### config.mk
export PLATFORM = asap7
export DESIGN_NAME = phase_seq_ctrl
export DESIGN_NICKNAME = d
export VERILOG_FILES = /design/src/rtl/phase_seq_ctrl.sv
export SDC_FILE = /design/constraint.sdc
export NUM_CORES = 1
export LEC_CHECK = 0
export ABC_AREA = 1
export BUFFER_PORTS_ARGS = -buffer_cell BUFx2_ASAP7_75t_R
export CORE_UTILIZATION = 50
export CORNER = TC
export DETAILED_ROUTE_END_ITERATION = 8
export PLACE_DENSITY = 0.79
export SYNTH_ARGS = -nofsm -noshare
export SYNTH_HDL_FRONTEND = slang
export SYNTH_SLANG_ARGS = --single-unit
export TNS_END_PERCENT = 20
### constraint.sdc
# times in ps, capacitances in fF
create_clock -name clk -period 430 [get_ports clk]
set_input_delay 21.5 -clock clk [delete_from_list [all_inputs] [get_ports clk]]
set_output_delay 21.5 -clock clk [all_outputs]
set_load 2 [all_outputs]
### src/rtl/phase_seq_ctrl.sv
// Eight-phase run sequencer: N full phase cycles with hold, abort and done.
// Optional PHASE_SEQ_SKIP_EN adds skip_mask to skip phases 1..7.
module phase_seq_ctrl #(
  parameter int CYCLES_W = 8
) (
  input  logic                clk,
  input  logic                reset,
  input  logic                cmd_valid,
  output logic                cmd_ready,
  input  logic [CYCLES_W-1:0] cmd_cycles,
  input  logic                hold,
  input  logic                abort,
`ifdef PHASE_SEQ_SKIP_EN
  input  logic [7:0]          skip_mask,
`endif
  output logic [2:0]          phase,
  output logic                phase_odd,
  output logic                busy,
  output logic                done,
  output logic                aborted,
  output logic [CYCLES_W-1:0] cycles_left
);

  typedef enum logic [1:0] {
    IDLE = 2'd0,
    RUN  = 2'd1,
    DONE = 2'd2
  } state_t;

  state_t              state, state_n;
  logic [2:0]          phase_n;
  logic [CYCLES_W-1:0] left_n;
  logic                aborted_q, aborted_n;
  logic [2:0]          adv;
  logic                wrap;

`ifdef PHASE_SEQ_SKIP_EN
  logic [7:0] eff_mask;
  logic       found;
  logic [2:0] cand;

  // First unmasked index above the current phase; phase 0 is always eligible.
  always_comb begin
    eff_mask = {skip_mask[7:1], 1'b0};
    found    = 1'b0;
    adv      = 3'd0;
    cand     = 3'd0;
    for (int i = 1; i < 8; i++) begin
      cand = phase + 3'(i);
      if (!found && !eff_mask[cand]) begin
        adv   = cand;
        found = 1'b1;
      end
    end
    wrap = (adv <= phase);
  end
`else
  always_comb begin
    adv  = phase + 3'd1;
    wrap = (phase == 3'd7);
  end
`endif

  always_ff @(posedge clk) begin
    if (reset) begin
      state       <= IDLE;
      phase       <= 3'd0;
      cycles_left <= '0;
      aborted_q   <= 1'b0;
    end else begin
      state       <= state_n;
      phase       <= phase_n;
      cycles_left <= left_n;
      aborted_q   <= aborted_n;
    end
  end

  always_comb begin
    state_n   = state;
    phase_n   = phase;
    left_n    = cycles_left;
    aborted_n = 1'b0;
    unique case (state)
      IDLE: begin
        if (cmd_valid) begin
          phase_n = 3'd0;
          if (cmd_cycles == '0) begin
            state_n = DONE;
            left_n  = '0;
          end else begin
            state_n = RUN;
            left_n  = cmd_cycles;
          end
        end
      end
      RUN: begin
        if (abort) begin
          state_n   = IDLE;
          phase_n   = 3'd0;
          left_n    = '0;
          aborted_n = 1'b1;
        end else if (!hold) begin
          phase_n = adv;
          if (wrap) begin
            if (cycles_left == CYCLES_W'(1)) begin
              state_n = DONE;
              phase_n = 3'd0;
              left_n  = '0;
            end else begin
              left_n = cycles_left - CYCLES_W'(1);
            end
          end
        end
      end
      DONE: state_n = IDLE;
      default: begin
        state_n = IDLE;
        phase_n = 3'd0;
        left_n  = '0;
      end
    endcase
  end

  assign cmd_ready = reset || (state == IDLE);
  assign busy      = !reset && (state == RUN);
  assign done      = !reset && (state == DONE);
  assign aborted   = !reset && aborted_q;
  assign phase_odd = busy && phase[0];

endmodule
### asap7_excerpts/config.mk
# From asap7/config.mk (excerpt)
# A value set with ?= is a default, which the design's own settings replace.
export DONT_USE_CELLS          = *x1p*_ASAP7* *xp*_ASAP7*
export DONT_USE_CELLS          += SDF* ICG*
export MIN_ROUTING_LAYER       ?= M2
export MIN_CLK_ROUTING_LAYER   ?= M4
export MAX_ROUTING_LAYER       ?= M7
### asap7_excerpts/tech.lef
# From asap7/lef/asap7_tech_1x_201209.lef (excerpt)
LAYER M2
  TYPE ROUTING ;
  DIRECTION HORIZONTAL ;
  WIDTH 0.018 ;
  PITCH 0.045 0.036 ;
END M2
LAYER M3
  TYPE ROUTING ;
  DIRECTION VERTICAL ;
  PITCH 0.036 ;
  WIDTH 0.018 ;
END M3
LAYER M4
  TYPE ROUTING ;
  DIRECTION HORIZONTAL ;
  PITCH 0.048 ;
  WIDTH 0.024 ;
END M4
LAYER M5
  TYPE ROUTING ;
  DIRECTION VERTICAL ;
  PITCH 0.048 ;
  WIDTH 0.024 ;
END M5
LAYER M6
  TYPE ROUTING ;
  DIRECTION HORIZONTAL ;
  PITCH 0.064 ;
  WIDTH 0.032 ;
END M6
LAYER M7
  TYPE ROUTING ;
  DIRECTION VERTICAL ;
  PITCH 0.064 ;
  WIDTH 0.032 ;
  TYPE ROUTING ;
  DIRECTION VERTICAL ;
END M7
# From asap7/lef/asap7sc7p5t_28_R_1x_220121a.lef (excerpt)
SITE asap7sc7p5t
  CLASS CORE ;
  SIZE 0.054 BY 0.270 ;
END asap7sc7p5t
### asap7_excerpts/setRC.tcl
# From asap7/setRC.tcl (excerpt)
# kohm/um and fF/um, for estimates until the routed wires are extracted.
set_layer_rc -layer M2 -resistance 4.62311E-02 -capacitance 1.84542E-01
set_layer_rc -layer M3 -resistance 3.63251E-02 -capacitance 1.53955E-01
set_layer_rc -layer M4 -resistance 2.03083E-02 -capacitance 1.89434E-01
set_layer_rc -layer M5 -resistance 1.93005E-02 -capacitance 1.71593E-01
set_layer_rc -layer M6 -resistance 1.18619E-02 -capacitance 1.76146E-01
set_layer_rc -layer M7 -resistance 1.25311E-02 -capacitance 1.47030E-01
set_wire_rc -signal -resistance 3.23151E-02 -capacitance 1.73323E-01
set_wire_rc -clock -resistance 5.13971E-02 -capacitance 1.44549E-01
### asap7_excerpts/cells.lib
/* Excerpt of the cell library that the flow read, with its values unchanged. It holds, for a
   selection of cell families, the type with the most instances after synthesis. Some cells of the
   worst setup path after synthesis are included. Delay tables are given for some arcs of that path,
   cut to the rows and columns near its slews and loads. The other tables are samples, cut to their
   first index points. Units and nominal conditions, the same in each file, are given once.
   Everything else is left out. */
/* asap7/lib/NLDM/asap7sc7p5t_AO_RVT_TT_nldm_211120.lib.gz */
library (asap7sc7p5t_AO_RVT_TT_nldm_211120) {
  delay_model : table_lookup;
  capacitive_load_unit (1,ff);
  leakage_power_unit : "1pW";
  time_unit : "1ps";
  voltage_unit : "1V";
  nom_temperature : 25;
  nom_voltage : 0.7;
  operating_conditions (PVT_0P7V_25C) {
    process : 1;
    temperature : 25;
    voltage : 0.7;
  }
  lu_table_template (delay_template_7x7_x1) {
    variable_1 : input_net_transition;
    variable_2 : total_output_net_capacitance;
  }
  cell (AOI21x1_ASAP7_75t_R) {
    area : 0.11664;
    pin (Y) {
      direction : output;
      function : "(!A1 * !B) + (!A2 * !B)";
      max_capacitance : 23.04;
      timing () {
        related_pin : "A2";
        timing_sense : negative_unate;
        timing_type : combinational;
        cell_rise (delay_template_7x7_x1) {
          index_1 ("40, 80, 160");
          index_2 ("2.88, 5.76");
          values ( \
            "27.8388, 39.3208", \
            "35.4464, 48.9634", \
            "46.218, 63.007" \
          );
        }
      }
    }
    pin (A1) {
      direction : input;
      capacitance : 1.11252;
    }
    pin (A2) {
      direction : input;
      capacitance : 0.963289;
    }
    pin (B) {
      direction : input;
      capacitance : 1.13437;
    }
  }
}
/* asap7/lib/NLDM/asap7sc7p5t_INVBUF_RVT_TT_nldm_220122.lib.gz */
library (asap7sc7p5t_INVBUF_RVT_TT_nldm_211120) {
  lu_table_template (delay_template_7x7_x1) {
    variable_1 : input_net_transition;
    variable_2 : total_output_net_capacitance;
  }
  cell (BUFx6f_ASAP7_75t_R) {
    area : 0.1458;
    pin (Y) {
      direction : output;
      function : "A";
      max_capacitance : 184.32;
      timing () {
        related_pin : "A";
        timing_sense : positive_unate;
        timing_type : combinational;
        cell_fall (delay_template_7x7_x1) {
          index_1 ("20, 40, 80");
          index_2 ("2.88, 5.76, 11.52");
          values ( \
            "21.2604, 23.4789, 27.2467", \
            "27.2737, 29.6023, 33.501", \
            "35.5785, 38.1133, 42.1747" \
          );
        }
      }
    }
    pin (A) {
      direction : input;
      capacitance : 1.20287;
    }
  }
  cell (INVx1_ASAP7_75t_R) {
    area : 0.04374;
    leakage_power () {
      value : 51.1588;
    }
    pin (Y) {
      direction : output;
      function : "!A";
      max_capacitance : 46.08;
    }
    pin (A) {
      direction : input;
      capacitance : 0.619928;
    }
  }
}
/* asap7/lib/NLDM/asap7sc7p5t_SEQ_RVT_TT_nldm_220123.lib */
library (asap7sc7p5t_SEQ_RVT_TT_nldm_220123) {
  lu_table_template (delay_template_7x7) {
    variable_1 : input_net_transition;
    variable_2 : total_output_net_capacitance;
  }
  power_lut_template (passive_power_template_7x1) {
    variable_1 : input_transition_time;
  }
  cell (DFFHQNx1_ASAP7_75t_R) {
    area : 0.2916;
    leakage_power () {
      value : 229.737;
    }
    pin (QN) {
      direction : output;
      function : "IQN";
      max_capacitance : 46.08;
      timing () {
        related_pin : "CLK";
        timing_sense : non_unate;
        timing_type : rising_edge;
        cell_rise (delay_template_7x7) {
          index_1 ("5, 10");
          index_2 ("5.76, 11.52, 23.04");
          values ( \
            "73.0025, 96.6372, 142.289", \
            "74.7336, 98.3684, 144.016" \
          );
        }
      }
    }
    pin (CLK) {
      direction : input;
      capacitance : 0.474736;
      internal_power () {
        when : "(!D * !QN)";
        fall_power (passive_power_template_7x1) {
          index_1 ("5, 10");
          values ( \
            "0.573837, 0.570405" \
          );
        }
      }
    }
    pin (D) {
      direction : input;
      capacitance : 0.558822;
    }
    ff (IQN,IQNN) {
      clocked_on : "CLK";
      next_state : "!D";
    }
  }
}
/* asap7/lib/NLDM/asap7sc7p5t_SIMPLE_RVT_TT_nldm_211120.lib.gz */
library (asap7sc7p5t_SIMPLE_RVT_TT_nldm_211120) {
  lu_table_template (delay_template_7x7_x1) {
    variable_1 : input_net_transition;
    variable_2 : total_output_net_capacitance;
  }
  power_lut_template (power_template_7x7_x1) {
    variable_1 : input_transition_time;
    variable_2 : total_output_net_capacitance;
  }
  cell (AND2x4_ASAP7_75t_R) {
    area : 0.1458;
    pin (Y) {
      direction : output;
      function : "(A * B)";
      max_capacitance : 184.32;
      timing () {
        related_pin : "B";
        timing_sense : positive_unate;
        timing_type : combinational;
        cell_fall (delay_template_7x7_x1) {
          index_1 ("10, 20");
          index_2 ("2.88, 5.76");
          values ( \
            "19.9531, 23.0185", \
            "23.5853, 26.6441" \
          );
        }
      }
    }
    pin (A) {
      direction : input;
      capacitance : 1.02282;
    }
    pin (B) {
      direction : input;
      capacitance : 0.986417;
    }
  }
  cell (NAND2x1_ASAP7_75t_R) {
    area : 0.08748;
    leakage_power () {
      value : 91.2355;
    }
    pin (Y) {
      direction : output;
      function : "(!A) + (!B)";
      max_capacitance : 46.08;
    }
    pin (A) {
      direction : input;
      capacitance : 0.990183;
    }
    pin (B) {
      direction : input;
      capacitance : 0.990331;
    }
  }
  cell (NOR2x1_ASAP7_75t_R) {
    area : 0.08748;
    leakage_power () {
      value : 82.0628;
    }
    pin (Y) {
      direction : output;
      function : "(!A * !B)";
      max_capacitance : 46.08;
      internal_power () {
        related_pin : "B";
        rise_power (power_template_7x7_x1) {
          index_1 ("5, 10");
          index_2 ("0.72, 1.44");
          values ( \
            "0.228081, 0.232551", \
            "0.22085, 0.227728" \
          );
        }
      }
    }
    pin (A) {
      direction : input;
      capacitance : 1.00136;
    }
    pin (B) {
      direction : input;
      capacitance : 1.01718;
    }
  }
  cell (NOR3x2_ASAP7_75t_R) {
    area : 0.2916;
    pin (Y) {
      direction : output;
      function : "(!A * !B * !C)";
      max_capacitance : 92.16;
      timing () {
        related_pin : "B";
        timing_sense : negative_unate;
        timing_type : combinational;
        cell_fall (delay_template_7x7_x1) {
          index_1 ("40, 80, 160");
          index_2 ("2.88, 5.76, 11.52, 23.04");
          values ( \
            "24.1255, 30.0652, 39.98, 58.4802", \
            "32.4881, 40.3157, 53.0198, 73.2638", \
            "44.1022, 54.3031, 71.8935, 98.6224" \
          );
        }
      }
    }
    pin (A) {
      direction : input;
      capacitance : 2.66285;
    }
    pin (B) {
      direction : input;
      capacitance : 2.60414;
    }
    pin (C) {
      direction : input;
      capacitance : 2.40228;
    }
  }
}
# The excerpt's cells in the synthesized netlist
[synth_cells_by_type] cell_type="NOR2x1" n=22 area_um2=1.925
[synth_cells_by_type] cell_type="NAND2x1" n=20 area_um2=1.750
[synth_cells_by_type] cell_type="INVx1" n=20 area_um2=0.875
[synth_cells_by_type] cell_type="DFFHQNx1" n=14 area_um2=4.082
[synth_cells_by_type] cell_type="AOI21x1" n=6 area_um2=0.700
[synth_cells_by_type] cell_type="NOR3x2" n=1 area_um2=0.292
[synth_cells_by_type] cell_type="AND2x4" n=1 area_um2=0.146
[synth_cells_by_type] cell_type="BUFx6f" n=1 area_um2=0.146
[synth_cells_by_type] cell_type="other types (17)" n=52 area_um2=6.065
[synth_cells_by_type] cell_type="all cells" n=137 area_um2=15.980

# Slew, load and delay along the worst setup path after synthesis
# Ideal clock, no wire load.
[synth_launch] kind="reg-to-reg" launch_clk_at_ps=0.0
[synth_arcs] cell_type="DFFHQNx1" pins="CLK->QN" edges="rise->rise" input_slew_ps=0.0 output_load_fF=7.05 arc_delay_ps=76.6
[synth_arcs] cell_type="NOR3x2" pins="B->Y" edges="rise->fall" input_slew_ps=71.4 output_load_fF=6.68 arc_delay_ps=40.1
[synth_arcs] cell_type="AOI21x1" pins="A2->Y" edges="fall->rise" input_slew_ps=42.9 output_load_fF=5.39 arc_delay_ps=38.5
[synth_arcs] cell_type="NAND3x2" pins="A->Y" edges="rise->fall" input_slew_ps=55.9 output_load_fF=3.40 arc_delay_ps=20.0
[synth_arcs] cell_type="BUFx6f" pins="A->Y" edges="fall->fall" input_slew_ps=25.9 output_load_fF=10.49 arc_delay_ps=28.4
[synth_arcs] cell_type="AND2x4" pins="B->Y" edges="fall->fall" input_slew_ps=16.9 output_load_fF=1.93 arc_delay_ps=21.4
[synth_arcs] cell_type="NOR2x2" pins="A->Y" edges="fall->rise" input_slew_ps=9.4 output_load_fF=0.56 arc_delay_ps=9.0
[synth_capture] t_arrival_ps=234.0 required_time_ps=409.6 slack_ps=175.6

==> metrics.md <==
| Metric | Value |
|---|---|
| Ys Warns | 1 |
| Arr. time, crit path | between 300 and 400 ps |
| Top Layer Used | M5 |
| VDD IR max | 3.87 mV |
| Layout cell share with drive strength beyond 1 | 0.345 |
| Worst path max stage delay | 86 ps |
| ANT cells | 0 |
| Synth top area cells | DFFHQNx1 26%, NOR2x1 12%, NAND2x1 11%, OAI21x1 10%, INVx1 5.5% |
| Worst R2R End | cycles_left[7] |
| R2R depth | 6 |
| Pleak | 14.6 nW |
| Biggest area consumer among synthesized cells | DFFHQNx1 |
| First-pass GRT wire length | 498 um |
| Switching share of power | 0.402 |
| Synth Register Bits | 14 |
| Final setup TNS | 0 ps |
| Post-DRT Antenna Nets | 0 |
| Worst-Skew Late Latency | 43 ps |
| Clock power share | 0.180 |
| M2 WL | 111 um |
| Sequential fraction of the synthesis area | 0.255 |
| RSZ-0062 raised after global routing | no |
| Setup Fix Bufs, Post-CTS | 0 |
| RD Place Congestion | 0.479 |
| Detailed placement HPWL | 241 um |
| CP Launch Type | register |
| Final setup fails | 0 |
| Max clock buf depth | 2 |
| R2R setup slack | 127 ps |
| Wire length on M3 | about 130 um |
| Crit-path max FO | 14 |
| Pwr Density | 7090 nW/um^2 |
| Mean Syn Cell Area | 0.117 sq um |
| Vias per std cell | 5.48 |
| PortBufs | 28 |
| Max Cap Violations | 0 |
| Area share of the largest cell type after synthesis | 0.255 |
| Status | complete, no violations |
| Clk slew on worst S/H paths | 28 ps |
| Worst EP required | roughly 460 ps |
| # clock sinks | 14 |
| Final wirelength | 285 um |
| Worst path slowest cell | DFFHQNx1 |
| Final hold vios | 0 |
| Utilization after layout | 0.639 |
| Worst hold path endpoint | cycles_left[0] |
| Worst Setup End Kind | register |
| Largest net degree at the start of global routing | 15 |
| Cell Int Power | 82.2 uW |
| Worst hold path type | primary input to register |
| Final worst path period share | 0.705 |
| HP Start | reset |
| Final net count | 182 |
| CP Cell Sequence | NOR3x2, AOI21x1, NAND3x2, INVx1, OAI21x1, NOR2x2 |
| Fmax | between 3 and 4 GHz |
| IO Pins | 29 |
| Routed wire length per instance | 1.37 um |
| Comb power frac | 0.457 |
| Fin Clk Skew | 2.98 ps |
| Netlist area before placement | roughly 16 sq um |
| Syn_nets | 150 |
| Delay-heaviest family, CP | simple AND/OR/NAND/NOR gates |
| Core Rows | 20 |
| Cell variety after synth | 25 |
| CP bufs+invs | 1 |
| Crit path kind | register to register |
| Mapped Cells | approximately 140 |
| Hold-fix buffers at CTS | 2 |
| Root Driver | BUFx2 |
| 1st-iter DRT viols | 7 |
| Die Wd | 7.65 um |
| Hold Path Depth | 3 |
| TritonCTS Buffers | 3 |
| Grt ovf | 0 |
| Worst slew pin tran | 136 ps |
| Vias after detailed routing | around 1,100 |
| Minimum clock period | 303 ps |
| Die extent in y | 7.65 um |
| Core box area | 30.3 sq um |
| CTS tree | built |
| Post-CTS sizing | 0 |
| Initial Util | 0.527 |
| M4 WL | roughly 27 um |
| Max H-tree Level | 1 |
| Die ar. | 58.6 sq um |
| GRT Overall Usage | 0.0655 |
| Slew HR | 0.576 |
| Sw power | 55.2 uW |
| Sequential Power Share | 0.363 |
| RR Startpoint | state[0] |
| Final Slew Violations | 0 |
| Vias in the first global route | approximately 1,100 |
| Pre-Repair DR Iteration Count | 2 |
| Residual DRC | 0 |
| Area grow syn2layout | 21.3% |
==> worst min-delay path: stages <==
cell	delay, ps
BUFx2	13
BUFx2	26
AOI21x1	12
==> cells by family (layout without fill, tap and decap cells) <==
kind of cell	count (synthesis)	count (layout)	share of synthesized area
simple gates	67	67	0.431
compound gates	27	27	0.193
buf+inv	25	56	0.0812
flops	14	14	0.255
xor+xnor	4	4	0.0401
==> cell usage after synthesis (all sizes together) <==
library cell / count
OR4: 2
NAND3: 3
AO21: 2
AND2: 9
BUF: 3
AOI21: 6
OAI21: 14
NOR2: 25
AO22: 2
DFFHQN: 14
OA21: 3
AND3: 4
NAND2: 21
INV: 22
NOR3: 3
XNOR2: 1
XOR2: 3
==> power groups by stage <==
stage                     Sequential (mW)  Combinational [mW]  Clock (mW)
after global routing               0.0504              0.0661      0.0259
after detailed placement           0.0517              0.0627           0
after global placement             0.0515              0.0622           0
after floorplan                    0.0509              0.0535           0
after CTS                          0.0500              0.0632      0.0249
final                              0.0500              0.0628      0.0247
==> how the worst max path moves through the flow <==
stage,start,to,slack (ps),cells after the start
floorplan,state[0],cycles_left[4],176,6
global placement,state[0],cycles_left[7],134,6
detailed placement,state[0],cycles_left[7],127,6
CTS,state[0],cycles_left[7],127,6
global route,state[0],cycles_left[7],111,6
finish,state[0],cycles_left[7],127,6
==> cells in the final DEF, fill, tap and decap left out <==
cell,netlist,routed
NOR3x2,1,1
OAI21x1,14,14
BUFx4f,0,1
XNOR2x2,1,1
NOR2x1,22,22
AND3x1,4,4
OR4x1,2,2
NAND2x2,1,1
AO22x1,2,2
XOR2x2,3,3
AO21x1,2,2
NAND3x2,1,1
NAND2x1,20,20
NAND3x1,2,2
DFFHQNx1,14,14
OA21x2,3,3
INVx1,20,20
AOI21x1,6,6
INVx2,1,1
INVx3,1,1
NOR3x1,2,2
AND2x2,8,8
NOR2x2,3,3
BUFx2,2,33
AND2x4,1,1
==> cell type report <==
class	instances	area [sq um]
well taps	40	1.17
flip-flops and latches	14	4.08
multi-input cells	98	10.6
clock buffers	4	0.335
repair buffers	30	2.19
inverters	22	1.01
fillers	177	10.9
==> sequential cells by signal (all words and copies together), names as in the netlist <==
name / cells
state: 2
cycles_left: 8
phase: 3
aborted_q: 1
==> per-stage QoR <==
stage               instances  power, mW  instance area, sq um  setup slack [ps]  hold slack, ps
finish                    208      0.137                  19.4               127            14.5
floorplan                 137      0.104                  16.0               176            24.1
detailed placement        202      0.114                  18.9               127            48.2
global placement          202      0.114                  18.9               134            48.1
CTS                       208      0.138                  19.4               127            13.8
global route              208      0.142                  19.4               111            14.0
==> per-layer routing <==
layer	vias to the layer above	GRT usage
M1	488	-
M3	50	0.123
M2	585	0.142
M5	0	0.0260
M6	0	0
M4	17	0.0297
M7	-	0
Power figures use the tool's default switching activity.
